**config.mk**
```make
export PLATFORM = asap7
export DESIGN_NAME = mc_main_control
export DESIGN_NICKNAME = d
export VERILOG_FILES = /design/src/rtl/mc_pkg.sv /design/src/rtl/mc_main_control_mem_watchdog.sv /design/src/rtl/mc_main_control.sv
export SDC_FILE = /design/constraint.sdc
export NUM_CORES = 1
export LEC_CHECK = 0
export ABC_AREA = 0
export BUFFER_PORTS_ARGS = -buffer_cell BUFx2_ASAP7_75t_R
export CAP_MARGIN = 20
export CORE_UTILIZATION = 55
export CORNER = BC
export CTS_BUF_LIST = BUFx2_ASAP7_75t_R BUFx4_ASAP7_75t_R BUFx8_ASAP7_75t_R
export CTS_CLUSTER_SIZE = 25
export DETAILED_ROUTE_END_ITERATION = 10
export PLACE_DENSITY = 0.94
export SYNTH_ARGS = -nofsm -noshare
export SYNTH_HDL_FRONTEND = slang
export SYNTH_SLANG_ARGS = --single-unit
```
**constraint.sdc**
```tcl
# times in ps, capacitances in fF
create_clock -name clk -period 250 [get_ports clk]
set_clock_uncertainty 5 [all_clocks]
set_input_delay 37.5 -clock clk [delete_from_list [all_inputs] [get_ports clk]]
set_output_delay 37.5 -clock clk [all_outputs]
set_load 0.5 [all_outputs]
```
**src/rtl/mc_pkg.sv**
```systemverilog
// Shared types and constants for the multi-cycle main control FSM.
// The ALU class codes are consumed by the downstream ALU control decoder.
package mc_pkg;

  typedef enum logic [3:0] {
    FETCH    = 4'd0,
    DECODE   = 4'd1,
    MEM_ADDR = 4'd2,
    MEM_RD   = 4'd3,
    MEM_WR   = 4'd4,
    MEM_WB   = 4'd5,
    R_EXEC   = 4'd6,
    R_WB     = 4'd7,
    I_EXEC   = 4'd8,
    I_WB     = 4'd9,
    BRANCH   = 4'd10,
    JUMP     = 4'd11
  } mc_state_e;

  localparam logic [5:0] OP_RTYPE = 6'b000000;
  localparam logic [5:0] OP_LW    = 6'b100011;
  localparam logic [5:0] OP_SW    = 6'b101011;
  localparam logic [5:0] OP_BEQ   = 6'b000100;
  localparam logic [5:0] OP_ADDI  = 6'b001000;
  localparam logic [5:0] OP_J     = 6'b000010;

  localparam logic [1:0] ALUOP_FUNCT = 2'b00;
  localparam logic [1:0] ALUOP_SUB   = 2'b01;
  localparam logic [1:0] ALUOP_ADD   = 2'b10;

  localparam logic [1:0] SRCB_RT     = 2'b00;
  localparam logic [1:0] SRCB_FOUR   = 2'b01;
  localparam logic [1:0] SRCB_IMM    = 2'b10;
  localparam logic [1:0] SRCB_IMM_SH = 2'b11;

  localparam logic [1:0] PCSRC_ALU    = 2'b00;
  localparam logic [1:0] PCSRC_ALUOUT = 2'b01;
  localparam logic [1:0] PCSRC_JUMP   = 2'b10;

  // States that issue a memory request and may stall on mem_ready.
  function automatic logic is_mem_state(input mc_state_e s);
    return (s == FETCH) || (s == MEM_RD) || (s == MEM_WR);
  endfunction

endpackage

```
**src/rtl/mc_main_control_mem_watchdog.sv**
```systemverilog
// Memory wait counter with timeout compare; start clears the count,
// otherwise it counts stalled cycles and saturates at MEM_TIMEOUT.
module mc_mem_watchdog #(
  parameter int MEM_TIMEOUT = 16,
  parameter int CNT_W       = 5
) (
  input  logic clk,
  input  logic rst_n,
  input  logic start,
  input  logic waiting,
  input  logic mem_ready,
  output logic timeout
);

  localparam logic [CNT_W-1:0] LIMIT = CNT_W'(MEM_TIMEOUT);
  localparam logic             ENABLE = (MEM_TIMEOUT != 0);

  logic [CNT_W-1:0] wait_cnt;
  logic             stalled;

  assign stalled = waiting & ~mem_ready;
  assign timeout = ENABLE & stalled & (wait_cnt == LIMIT);

  always_ff @(posedge clk or negedge rst_n) begin
    if (!rst_n) begin
      wait_cnt <= '0;
    end else if (start) begin
      wait_cnt <= '0;
    end else if (stalled && (wait_cnt != LIMIT)) begin
      wait_cnt <= wait_cnt + 1'b1;
    end
  end

endmodule

```
**src/rtl/mc_main_control.sv**
```systemverilog
// Multi-cycle MIPS-subset main control: Moore decode of datapath controls,
// with memory-handshake signals qualified by mem_ready and the watchdog.
module mc_main_control
  import mc_pkg::*;
#(
  parameter int MEM_TIMEOUT = 16,
  parameter int CNT_W       = 5
) (
  input  logic       clk,
  input  logic       rst_n,
  input  logic [5:0] opcode,
  input  logic       mem_ready,
  output logic       pc_write,
  output logic       pc_write_cond,
  output logic       iord,
  output logic       mem_read,
  output logic       mem_write,
  output logic       ir_write,
  output logic       mem_to_reg,
  output logic       reg_dst,
  output logic       reg_write,
  output logic       alu_src_a,
  output logic [1:0] alu_src_b,
  output logic [1:0] alu_op,
  output logic [1:0] pc_source,
  output logic       instr_done,
  output logic       illegal_op,
  output logic       mem_timeout,
  output logic [3:0] state_dbg
);

  mc_state_e state, state_next;
  logic      timeout;
  logic      wd_start;

  // The counter restarts whenever a memory state is entered, including the
  // FETCH -> FETCH retry after a timeout.
  assign wd_start = is_mem_state(state_next) && ((state_next != state) || timeout);

  mc_mem_watchdog #(
    .MEM_TIMEOUT(MEM_TIMEOUT),
    .CNT_W      (CNT_W)
  ) u_watchdog (
    .clk      (clk),
    .rst_n    (rst_n),
    .start    (wd_start),
    .waiting  (is_mem_state(state)),
    .mem_ready(mem_ready),
    .timeout  (timeout)
  );

  always_ff @(posedge clk or negedge rst_n) begin
    if (!rst_n) state <= FETCH;
    else        state <= state_next;
  end

  // Handshake: a request (mem_read/mem_write) is held until the cycle in
  // which mem_ready is high; that cycle completes the access. A timeout only
  // fires with mem_ready low, so a late ready always wins.
  always_comb begin
    state_next    = state;
    pc_write      = 1'b0;
    pc_write_cond = 1'b0;
    iord          = 1'b0;
    mem_read      = 1'b0;
    mem_write     = 1'b0;
    ir_write      = 1'b0;
    mem_to_reg    = 1'b0;
    reg_dst       = 1'b0;
    reg_write     = 1'b0;
    alu_src_a     = 1'b0;
    alu_src_b     = SRCB_RT;
    alu_op        = ALUOP_FUNCT;
    pc_source     = PCSRC_ALU;
    instr_done    = 1'b0;
    illegal_op    = 1'b0;
    mem_timeout   = 1'b0;

    unique case (state)
      FETCH: begin
        mem_read  = ~timeout;
        alu_src_b = SRCB_FOUR;
        alu_op    = ALUOP_ADD;
        ir_write  = mem_ready;
        pc_write  = mem_ready;
        if (mem_ready)    state_next = DECODE;
        else if (timeout) begin
          mem_timeout = 1'b1;
          state_next  = FETCH;
        end
      end
      DECODE: begin
        alu_src_b = SRCB_IMM_SH;
        alu_op    = ALUOP_ADD;
        unique case (opcode)
          OP_LW, OP_SW: state_next = MEM_ADDR;
          OP_RTYPE:     state_next = R_EXEC;
          OP_BEQ:       state_next = BRANCH;
          OP_ADDI:      state_next = I_EXEC;
          OP_J:         state_next = JUMP;
          default: begin
            illegal_op = 1'b1;
            state_next = FETCH;
          end
        endcase
      end
      MEM_ADDR: begin
        alu_src_a  = 1'b1;
        alu_src_b  = SRCB_IMM;
        alu_op     = ALUOP_ADD;
        state_next = (opcode == OP_SW) ? MEM_WR : MEM_RD;
      end
      MEM_RD: begin
        mem_read = ~timeout;
        iord     = 1'b1;
        if (mem_ready)    state_next = MEM_WB;
        else if (timeout) begin
          mem_timeout = 1'b1;
          state_next  = FETCH;
        end
      end
      MEM_WR: begin
        mem_write = ~timeout;
        iord      = 1'b1;
        if (mem_ready) begin
          instr_done = 1'b1;
          state_next = FETCH;
        end else if (timeout) begin
          mem_timeout = 1'b1;
          state_next  = FETCH;
        end
      end
      MEM_WB: begin
        reg_write  = 1'b1;
        mem_to_reg = 1'b1;
        instr_done = 1'b1;
        state_next = FETCH;
      end
      R_EXEC: begin
        alu_src_a  = 1'b1;
        alu_op     = ALUOP_FUNCT;
        state_next = R_WB;
      end
      R_WB: begin
        reg_write  = 1'b1;
        reg_dst    = 1'b1;
        instr_done = 1'b1;
        state_next = FETCH;
      end
      I_EXEC: begin
        alu_src_a  = 1'b1;
        alu_src_b  = SRCB_IMM;
        alu_op     = ALUOP_ADD;
        state_next = I_WB;
      end
      I_WB: begin
        reg_write  = 1'b1;
        instr_done = 1'b1;
        state_next = FETCH;
      end
      BRANCH: begin
        alu_src_a     = 1'b1;
        alu_op        = ALUOP_SUB;
        pc_write_cond = 1'b1;
        pc_source     = PCSRC_ALUOUT;
        instr_done    = 1'b1;
        state_next    = FETCH;
      end
      JUMP: begin
        pc_write   = 1'b1;
        pc_source  = PCSRC_JUMP;
        instr_done = 1'b1;
        state_next = FETCH;
      end
      default: state_next = FETCH;
    endcase

    // Outputs are held low for the whole reset assertion, not just at the edge.
    if (!rst_n) begin
      pc_write      = 1'b0;
      pc_write_cond = 1'b0;
      iord          = 1'b0;
      mem_read      = 1'b0;
      mem_write     = 1'b0;
      ir_write      = 1'b0;
      mem_to_reg    = 1'b0;
      reg_dst       = 1'b0;
      reg_write     = 1'b0;
      alu_src_a     = 1'b0;
      alu_src_b     = 2'b00;
      alu_op        = 2'b00;
      pc_source     = 2'b00;
      instr_done    = 1'b0;
      illegal_op    = 1'b0;
      mem_timeout   = 1'b0;
    end
  end

  assign state_dbg = rst_n ? state : 4'd0;

endmodule

```
==> out/qor.csv, run 1 <==
stage;metric;value;unit
run_status;status;completed;
routing;wl_per_cell;1.56;um
routing;drt-initial-drc-count;41;
timing;fin_crit_sh;98.7;%
worst_setup_path;worstSetupEndpoint;mem_read;
synth;synth_ff_type;DFFASRHQNx1;
timing;hold_viol_final;0;
synth;netlist_area;15.6;um^2
synth;synth.area.top_cells;DFFASRHQNx1, AND3x1, AO21x1;
power;powerDensity;22200;nW/um^2
cts;clockBufferDepth;2;
worst_setup_path;critPathRequiredTime;208;ps
timing;finalSetupViolations;0;
cts;cts_tree;built;
layout;n_antenna_cell;0;
timing;slew_headroom;86.8;%
cts;root_buffer;BUFx2;
global_routing;grt_usage;8.42;%
synth;yosysTopAreaCellShare;21.8;%
layout;nets;201;
worst_setup_path;worstPathMaxFanout;5;
routing;first_pass_iters;4;
timing;fmax;4.05;GHz
place;io_buffers;31;
timing;worst_slew_pin_slew;42.2;ps
routing;ant_nets;0;
layout;layout_common_cells;BUFx2, BUFx3, INVx1, AND3x1, AO21x1;
routing;routed_wirelength;358;um
hold_path;hp-class;in -> async;
floorplan;die_area;53.8;um^2
layout;layout-drive-gt1-share;47.6;%
cts;clock_latency;29;ps
layout;final_util;75.7;%
routing;routed-wl-m4;46;um
worst_setup_path;r2r_slack;8;ps
cts;clk_pin_slew;14;ps
global_routing;grt_pass1_wl;585;um
power;fin_total_pwr;455;uW
routing;drcViolationCount;0;
layout;final_common_cell;BUFx2;
synth;yosys.area.top_type;DFFASRHQNx1;
global_routing;grt_pass1_vias;1395;
synth;synth_area_per_cell;0.114;um^2
floorplan;coreArea;27.1;um^2
floorplan;fp-row-count;19;
worst_setup_path;worstSetupPathType;reg -> out;
worst_setup_path;path_cells;BUFx3 > AND2x2 > OA21x2 > INVx1 > OR2x4 > OA211x2 > BUFx2;
timing;final.setup.tns;0;ps
cts;cts_max_level;1;
floorplan;io_pins;32;
floorplan;initial_core_util;57.6;%
worst_setup_path;r2r-end;u_watchdog.wait_cnt[3];
global_routing;grt_max_degree;23;
place;gp_congestion;0.473;
worst_setup_path;start_kind;register;
routing;wl_m2;111;um
floorplan;chipHeight;7.33;um
worst_setup_path;max_stage_delay;47;ps
routing;viasPerCell;6.56;
timing;drv_slew;0;
synth;synthArstFlopShare;100;%
worst_setup_path;r2r_cells;8;
synth;ys_warn_count;1;
job;cap_viol_max_count;0;
layout;area_growth;31.3;%
synth;seq_area_frac_synth;21.8;%
worst_setup_path;crit_path_top_delay_cell;DFFASRHQNx1;
synth;ys_ff_latch;9;
routing;vias;1503;
cts;cts_sinks;9;
routing;wl_m3;187;um
power;peakVddDrop;0.0109;V
cts;numCtsBuffers;3;
worst_setup_path;critPathCaptureType;primary output;
worst_setup_path;r2r_start;state[1];
synth;syn_inst;137;
global_routing;grt_overflow_total;0;
power;p_leak;0.0136;uW
synth;synth.distinct_cells;31;
timing;period_needed;247;ps
place;dp_hpwl;269;um
floorplan;die_w;7.33;um
worst_setup_path;critPathArrivalTime;204;ps
worst_setup_path;crit_start;state[0];
## how the worst min path moves through the flow
stage | startpoint | end | slack [ps] | cells past startpoint
after floorplan | rst_n | state[0] | 16 | 0
after global placement | u_watchdog.wait_cnt[3] | u_watchdog.wait_cnt[3] | 50 | 2
after detailed placement | u_watchdog.wait_cnt[2] | u_watchdog.wait_cnt[2] | 50 | 2
after CTS | rst_n | u_watchdog.wait_cnt[3] | 17 | 2
after global routing | rst_n | state[1] | 17 | 2
final | rst_n | u_watchdog.wait_cnt[3] | 16 | 2
## sequential cells by signal, summed over array words and instances, names as in the netlist
signal               flops
state                    4
u_watchdog.wait_cnt      5
## cell usage after synthesis, types with 3 or more instances
cell and instances:
AND2x2 12, AO32x1 6, AND4x1 9, AND3x1 16
AO221x1 3, INVx1 15, AO21x1 14, OA21x2 3
BUFx6f 4, OA211x2 3, BUFx2 6, OR4x1 3
NOR2x1 6, DFFASRHQNx1 9, BUFx3 3
## where the power goes
group | internal, uW | switching (uW) | total, uW
Combinational | 187 | 158 | 345
Sequential | 58.3 | 11.8 | 70.0
Clock | 21.2 | 19.6 | 40.7
## cell type report
cell class | instances | area (um^2)
Tie cell | 9 | 0.394
Timing Repair Buffer | 55 | 4.42
Inverter | 17 | 0.773
Clock buffer | 4 | 0.292
Sequential cell | 9 | 3.41
Tap cell | 38 | 1.11
Fill cell | 113 | 6.60
Multi-Input combinational cell | 97 | 10.1
## logic make-up (layout without fill, tap and decap cells)
| logic type | Yosys count | after routing | share of synthesized area [%] |
|---|---|---|---|
| adder cells (fa/ha/maj) | 1 | 1 | 0.839 |
| other | 1 | 9 | 0.280 |
| XOR/XNOR | 2 | 2 | 2.05 |
| AND/OR/NAND/NOR | 61 | 61 | 38.2 |
| buffers and inverters | 30 | 76 | 13.1 |
| flip-flops | 9 | 9 | 21.8 |
| AO/OA/AOI/OAI | 33 | 33 | 23.7 |
## worst max-delay path: cells and delay by family (launching register included)
| kind | cells | cell delay [ps] |
|---|---|---|
| AO/OA/AOI/OAI | 2 | 47 |
| buffers and inverters | 3 | 40 |
| flip-flops | 1 | 47 |
| AND/OR/NAND/NOR | 2 | 40 |
## per-layer routing
metal	vias to the layer above	track usage (%)	share of wire, %
M1	591	-	-
M2	778	16.7	31
M3	118	18.9	52
M4	16	2.50	13
M5	0	2.63	3.4
M6	0	0	0
M7	-	0	0
## metrics by stage
step	hold WS (ps)	setup WS (ps)	instances	area, um^2
CTS	16.9	0.608	224	20.1
finish	16.4	3.31	229	20.5
detailed placement	49.6	5.11	213	19.1
global route	17.2	-1.43	229	20.5
floorplan	15.6	7.65	145	16.0
global placement	49.6	11.2	213	19.1
## repair_timing
item / CTS / global route
pin swaps: 0 / 1
cloned: 0 / 0
hold buffers: 0 / 0
hold endpoints to repair: 0 / 0
setup buffers: 7 / 5
setup endpoints to repair: 1 / 3
gates resized for setup: 1 / 1
Power figures use the tool's default switching activity.
==> inputs of run 2 (changes only) <==
--- a/config.mk
+++ b/config.mk
@@ -14,6 +14,7 @@
 export CTS_CLUSTER_SIZE = 25
 export DETAILED_ROUTE_END_ITERATION = 10
 export PLACE_DENSITY = 0.94
+export REMOVE_ABC_BUFFERS = 1
 export SYNTH_ARGS = -nofsm -noshare
 export SYNTH_HDL_FRONTEND = slang
 export SYNTH_SLANG_ARGS = --single-unit
==> run 2 against run 1 <==
Utilization fell by 1.5 points; cell area decreased by 2.0%; critical path type is now reg -> reg; count of clock-buffer cells in the layout is the same; clock power fell by 3%; routed wire length down 2.2%; power decreased by 2.5%; sequential share of layout area up 0.34 points; largest cell class unchanged; sequential power down 3.3%; fmax grew 2.1%.
==> out/qor.csv, run 2 (synthesized netlist as in run 1, its figures left out) <==
stage;metric;value;unit;change
run_status;status;completed;;unchanged
cts;cts_tree;built;;unchanged
global_routing;grt_overflow_total;0;;unchanged
layout;top_register;u_watchdog.wait_cnt;;unchanged
timing;final.setup.tns;0;ps;unchanged
layout;fill_cells;114;;was 113
worst_setup_path;cpMostUsedCell;AO221x1;;
timing;fin_crit_sh;96.6;%;was 98.7%
worst_setup_path;critPathRequiredTime;261;ps;was 208 ps
power;p_leak;0.0130;uW;was 0.0136 uW
worst_setup_path;critPathArrivalTime;253;ps;was 204 ps
global_routing;grt_pass1_vias;1345;;was 1,395
worst_setup_path;path_delay_family;compound AO/OA/AOI/OAI gates;;was flip-flops
timing;slew_headroom;87.1;%;was 86.8%
worst_setup_path;critPathCaptureType;register;;was primary output
place;io_buffers;31;;unchanged
hold_path;hp-class;in -> async;;unchanged
cts;root_buffer;BUFx2;;unchanged
worst_setup_path;r2r_cells;7;;was 8
worst_setup_path;r2r_slack;8;ps;about the same
floorplan;io_pins;32;;unchanged
timing;drv_slew;0;;unchanged
layout;biggestRegsByFlops;u_watchdog.wait_cnt x5, state x4;;unchanged
floorplan;initial_core_util;57.6;%;unchanged
layout;area_growth;28.7;%;was 31.3%
timing;period_needed;242;ps;was 247 ps
routing;drt-initial-drc-count;34;;was 41
timing;rsz0062_at_grt;false;;
layout;multiInputGateArea;10.1;um^2;unchanged
job;cap_viol_max_count;0;;unchanged
layout;seqCellArea;3.41;um^2;unchanged
worst_setup_path;worstPathMaxFanout;5;;unchanged
timing;fmax;4.14;GHz;was 4.05 GHz
layout;layout_common_cells;BUFx2, BUFx3, INVx1, AND3x1, AO21x1;;unchanged
worst_setup_path;max_stage_delay;49;ps;was 47 ps
floorplan;coreArea;27.1;um^2;unchanged
global_routing;grt_usage;8.26;%;was 8.42%
cts;clockBufferDepth;2;;unchanged
global_routing;grt_max_degree;16;;was 23
cts;cts_max_level;1;;unchanged
power;powerDensity;22100;nW/um^2;was 22,200 nW/um^2
routing;viasPerCell;6.67;;was 6.56
power;peakVddDrop;0.00981;V;was 0.0109 V
cts;clk_pin_slew;13;ps;was 14 ps
routing;first_pass_iters;2;;was 4
worst_setup_path;worstSetupPathType;reg -> reg;;was reg -> out
cts;clock_latency;28;ps;was 29 ps
place;pre_cts_ws;12.8;ps;was 5.11 ps
layout;final_util;74.2;%;was 75.7%
routing;wl_per_cell;1.56;um;about the same
layout;largest_reg_flops;5;;unchanged
worst_setup_path;crit_buf_inv;0;;was 3
routing;vias;1501;;was 1,503
timing;setup_slack;8.39;ps;was 3.31 ps
layout;final_common_cell;BUFx2;;unchanged
worst_setup_path;r2r-end;u_watchdog.wait_cnt[3];;unchanged
layout;n_antenna_cell;0;;unchanged
routing;ant_nets;0;;unchanged
place;dp_hpwl;265;um;was 269 um
worst_setup_path;path_cells;AND4x2 > NAND2x2 > OA211x2 > AO221x1 > NAND3x1 > AO221x1 > AO32x1;;was BUFx3 > AND2x2 > OA21x2 > INVx1 > OR2x4 > OA211x2 > BUFx2
cts;numCtsBuffers;3;;unchanged
routing;routed_wirelength;350;um;was 358 um
cts;cts_hold_buf;0;;unchanged
floorplan;die_w;7.33;um;unchanged
routing;drcViolationCount;0;;unchanged
worst_setup_path;crit_path_top_delay_cell;DFFASRHQNx1;;unchanged
cts;cts_sinks;9;;unchanged
timing;hold_slack;23.9;ps;was 16.4 ps
layout;layout-drive-gt1-share;46.5;%;was 47.6%
worst_setup_path;start_kind;register;;unchanged
floorplan;fp-row-count;19;;unchanged
timing;finalSetupViolations;0;;unchanged
layout;nets;197;;was 201
floorplan;chipHeight;7.33;um;unchanged
timing;worst_slew_pin_slew;41.1;ps;was 42.2 ps
global_routing;grt_pass1_wl;582;um;was 585 um
worst_setup_path;r2r_start;u_watchdog.wait_cnt[2];;was state[1]
floorplan;die_area;53.8;um^2;unchanged
place;gp_congestion;0.502;;was 0.473
timing;hold_viol_final;0;;unchanged
==> run 2: worst register-to-register path, stage delays in order, from the launching register on <==
cell,delay (ps)
DFFASRHQNx1,49
AND4x2,36
NAND2x2,12
OA211x2,31
AO221x1,31
NAND3x1,23
AO221x1,25
AO32x1,18
==> run 2: how the worst max path moves through the flow <==
| stage | cells after the start | slack [ps] | endpoint | from |
|---|---|---|---|---|
| final | 7 | 8 | u_watchdog.wait_cnt[3] | u_watchdog.wait_cnt[2] |
| after global routing | 9 | 3 | u_watchdog.wait_cnt[3] | state[1] |
| after CTS | 7 | 3 | mem_read | state[0] |
| after detailed placement | 7 | 13 | u_watchdog.wait_cnt[3] | u_watchdog.wait_cnt[2] |
| after global placement | 7 | 14 | u_watchdog.wait_cnt[3] | u_watchdog.wait_cnt[2] |
| after floorplan | 7 | -6 | u_watchdog.wait_cnt[3] | state[0] |
==> run 2: what timing repair did <==
action | CTS | global route
gates resized for setup | 0 | 1
endpoints found under the setup margin | 2 | 1
setup buffers | 4 | 1
pin swaps | 0 | 1
endpoints found under the hold margin | 0 | 0
==> run 2: area by class of cell <==
type                            instances  share of cell area (%)
Tie cell                                9                    1.96
Tap cell                               38                    5.50
Clock buffer                            4                    1.45
Timing Repair Buffer                   51                    19.9
Multi-Input combinational cell         97                    50.4
Sequential cell                         9                    16.9
Inverter                               17                    3.84
==> run 2: report_power, final <==
group	internal (uW)	leakage (uW)	switching [uW]	total, uW
combinational	180	0.0118	157	337
sequential	58.3	0.000939	9.47	67.7
clock	21.1	0.000174	18.5	39.6
total	259	0.0130	185	444
==> run 2: metrics by stage <==
step / cells / cell area, um^2 / total power [uW]
after floorplan: 132 / 14.7 / 293
after global placement: 216 / 19.4 / 381
after detailed placement: 216 / 19.4 / 386
after CTS: 224 / 20.0 / 438
after global routing: 225 / 20.1 / 458
final: 225 / 20.1 / 444
==> run 2: per-layer routing <==
metal | up-vias | track usage (%) | routed length, um
M1 | 583 | - | -
M2 | 772 | 17.7 | 118
M3 | 126 | 17.1 | 175
M4 | 20 | 2.58 | 43
M5 | 0 | 2.80 | 11
M6 | 0 | 0 | 0
M7 | - | 0 | 0
==> inputs of run 3 (changes only) <==
--- a/config.mk
+++ b/config.mk
@@ -8,12 +8,13 @@
 export ABC_AREA = 0
 export BUFFER_PORTS_ARGS = -buffer_cell BUFx2_ASAP7_75t_R
 export CAP_MARGIN = 20
+export CORE_ASPECT_RATIO = 0.9
 export CORE_UTILIZATION = 55
 export CORNER = BC
 export CTS_BUF_LIST = BUFx2_ASAP7_75t_R BUFx4_ASAP7_75t_R BUFx8_ASAP7_75t_R
 export CTS_CLUSTER_SIZE = 25
 export DETAILED_ROUTE_END_ITERATION = 10
-export PLACE_DENSITY = 0.94
+export PLACE_DENSITY = 0.87
 export REMOVE_ABC_BUFFERS = 1
 export SYNTH_ARGS = -nofsm -noshare
 export SYNTH_HDL_FRONTEND = slang
==> run 3 against run 2 <==
Combinational power grew 3%; setup slack got worse by 2.4 ps; routed wire length up 6.9%; critical path depth is 2 higher; hold slack lost 0.87 ps; power up 2.7%; flip-flop and latch count unchanged; die area about the same; count of clock-buffer cells in the layout is the same; via count down 2.3%; global-route usage rose by 0.054 points; critical path type unchanged.
==> out/qor.csv, run 3 (synthesized netlist as in run 1, its figures left out) <==
stage;metric;value;unit;change
cts;root_buffer;BUFx2;;unchanged
power;p_leak;0.0133;uW;was 0.0130 uW
routing;viasPerCell;6.60;;was 6.67
worst_setup_path;worstSetupPathType;reg -> reg;;unchanged
layout;seqCellArea;3.41;um^2;unchanged
cts;clk_pin_slew;13;ps;about the same
global_routing;grt_pass1_vias;1370;;was 1,345
routing;routed-wl-m4;35;um;was 43 um
timing;hold_viol_final;0;;unchanged
timing;period_needed;244;ps;was 242 ps
worst_setup_path;max_stage_delay;49;ps;about the same
routing;drt-initial-drc-count;41;;was 34
routing;drcViolationCount;0;;unchanged
cts;cts_tree;built;;unchanged
floorplan;die_w;7.62;um;was 7.33 um
timing;fmax;4.10;GHz;was 4.14 GHz
routing;wl_m3;196;um;was 175 um
cts;numCtsBuffers;3;;unchanged
layout;layout-drive-gt1-share;47.3;%;was 46.5%
global_routing;grt_overflow_total;0;;unchanged
layout;largest_reg_flops;5;;unchanged
floorplan;coreArea;27.0;um^2;was 27.1 um^2
job;cap_viol_max_count;0;;unchanged
cts;clockBufferDepth;2;;unchanged
floorplan;fp-row-count;18;;was 19
floorplan;chipHeight;7.06;um;was 7.33 um
layout;nets;196;;was 197
floorplan;initial_core_util;57.9;%;was 57.6%
worst_setup_path;path_delay_family;simple AND/OR/NAND/NOR gates;;was compound AO/OA/AOI/OAI gates
power;powerDensity;22400;nW/um^2;was 22,100 nW/um^2
worst_setup_path;start_kind;register;;unchanged
worst_setup_path;worstPathMaxFanout;6;;was 5
routing;first_pass_iters;2;;unchanged
global_routing;grt_pass1_wl;595;um;was 582 um
cts;clock_latency;29;ps;was 28 ps
timing;final.setup.tns;0;ps;unchanged
layout;layout_common_cells;BUFx2, BUFx3, INVx1, AND3x1, AO21x1;;unchanged
layout;biggestRegsByFlops;u_watchdog.wait_cnt x5, state x4;;unchanged
power;fin_total_pwr;456;uW;was 444 uW
worst_setup_path;critPathArrivalTime;254;ps;was 253 ps
worst_setup_path;crit_buf_inv;3;;was 0
layout;final_common_cell;BUFx2;;unchanged
worst_setup_path;critPathRequiredTime;260;ps;was 261 ps
place;io_buffers;31;;unchanged
timing;drv_slew;0;;unchanged
worst_setup_path;cpMostUsedCell;AO21x1;;was AO221x1
timing;slew_headroom;87.3;%;was 87.1%
power;peakVddDrop;0.0105;V;was 0.00981 V
timing;finalSetupViolations;0;;unchanged
place;pre_cts_ws;12.4;ps;was 12.8 ps
global_routing;grt_max_degree;19;;was 16
routing;vias;1466;;was 1,501
place;placed_area;19.0;um^2;was 19.4 um^2
place;dp_hpwl;276;um;was 265 um
hold_path;hp-class;in -> async;;unchanged
routing;wl_per_cell;1.68;um;was 1.56 um
routing;ant_nets;0;;unchanged
layout;fill_cells;135;;was 114
floorplan;io_pins;32;;unchanged
routing;wl_m2;127;um;was 118 um
worst_setup_path;path_cells;BUFx6f > BUFx3 > AND5x1 > AO21x1 > OR4x1 > NAND3x1 > BUFx3 > AO21x1 > AO21x1;;was AND4x2 > NAND2x2 > OA211x2 > AO221x1 > NAND3x1 > AO221x1 > AO32x1
layout;n_antenna_cell;0;;unchanged
floorplan;die_area;53.8;um^2;about the same
cts;cts_sinks;9;;unchanged
layout;design_area;20.3;um^2;was 20.1 um^2
timing;fin_crit_sh;97.6;%;was 96.6%
routing;routed_wirelength;374;um;was 350 um
cts;cts_hold_buf;0;;unchanged
worst_setup_path;crit_path_top_delay_cell;DFFASRHQNx1;;unchanged
global_routing;grt_usage;8.31;%;was 8.26%
layout;top_register;u_watchdog.wait_cnt;;unchanged
run_status;status;completed;;unchanged
timing;setup_slack;5.99;ps;was 8.39 ps
layout;multiInputGateArea;10.3;um^2;was 10.1 um^2
worst_setup_path;critPathCaptureType;register;;unchanged
layout;area_growth;30.0;%;was 28.7%
timing;rsz0062_at_grt;false;;unchanged
timing;worst_slew_pin_slew;40.6;ps;was 41.1 ps
cts;cts_max_level;1;;unchanged
place;gp_congestion;0.505;;was 0.502
==> run 3: changes by cell type in the layout (fill, tap and decap cells not counted), sizes merged <==
cell and change:
BUF -1
==> run 3: what timing repair did <==
item	4_1_cts	5_1_grt
setup buffers	7	1
resized for setup	2	5
pin swaps	1	3
setup endpoints to repair	1	2
==> run 3: worst paths after layout <==
kind	depth (start not counted)	slack, ps	to	startpoint
min reg2reg	2	52	u_watchdog.wait_cnt[2]	u_watchdog.wait_cnt[2]
max in group asynchronous	2	203	u_watchdog.wait_cnt[3]	rst_n
max	9	6	u_watchdog.wait_cnt[2]	state[1]
min	2	23	state[3]	rst_n
max reg2reg	9	6	u_watchdog.wait_cnt[2]	state[1]
min in group clk	4	46	state[2]	mem_ready
==> run 3: final cells by class <==
class,instances,share of cell area (%)
clock buffer,4,1.43
timing repair buffer,50,20.1
tap,36,5.16
tie,9,1.94
inverter,17,3.80
multi-input combinational,97,50.8
sequential,9,16.8
==> run 3: layer usage <==
layer  vias up  track usage, %  share of wire (%)
M7           -               0                  0
M6           0               0                  0
M1         581               -                  -
M3         110            18.4                 52
M4          18            1.53                9.4
M5           0            2.91                3.7
M2         757            17.3                 34
==> run 3: power by group <==
part           leakage, uW  switching, uW  total (uW)  internal [uW]
Combinational       0.0122            160         346            186
Clock             0.000174           19.2        40.4           21.2
Sequential        0.000939           11.4        69.6           58.3
Total               0.0133            190         456            266
==> run 3: metrics by stage <==
step / utilization, % / cells / hold slack, ps
2_1_floorplan: - / 132 / 15.6
3_3_place_gp: 70.4 / 210 / 49.6
3_5_place_dp: 70.4 / 210 / 50.7
4_1_cts: 74.1 / 221 / 21.8
5_1_grt: 75.2 / 222 / 22.9
6_report: 75.2 / 222 / 23.0
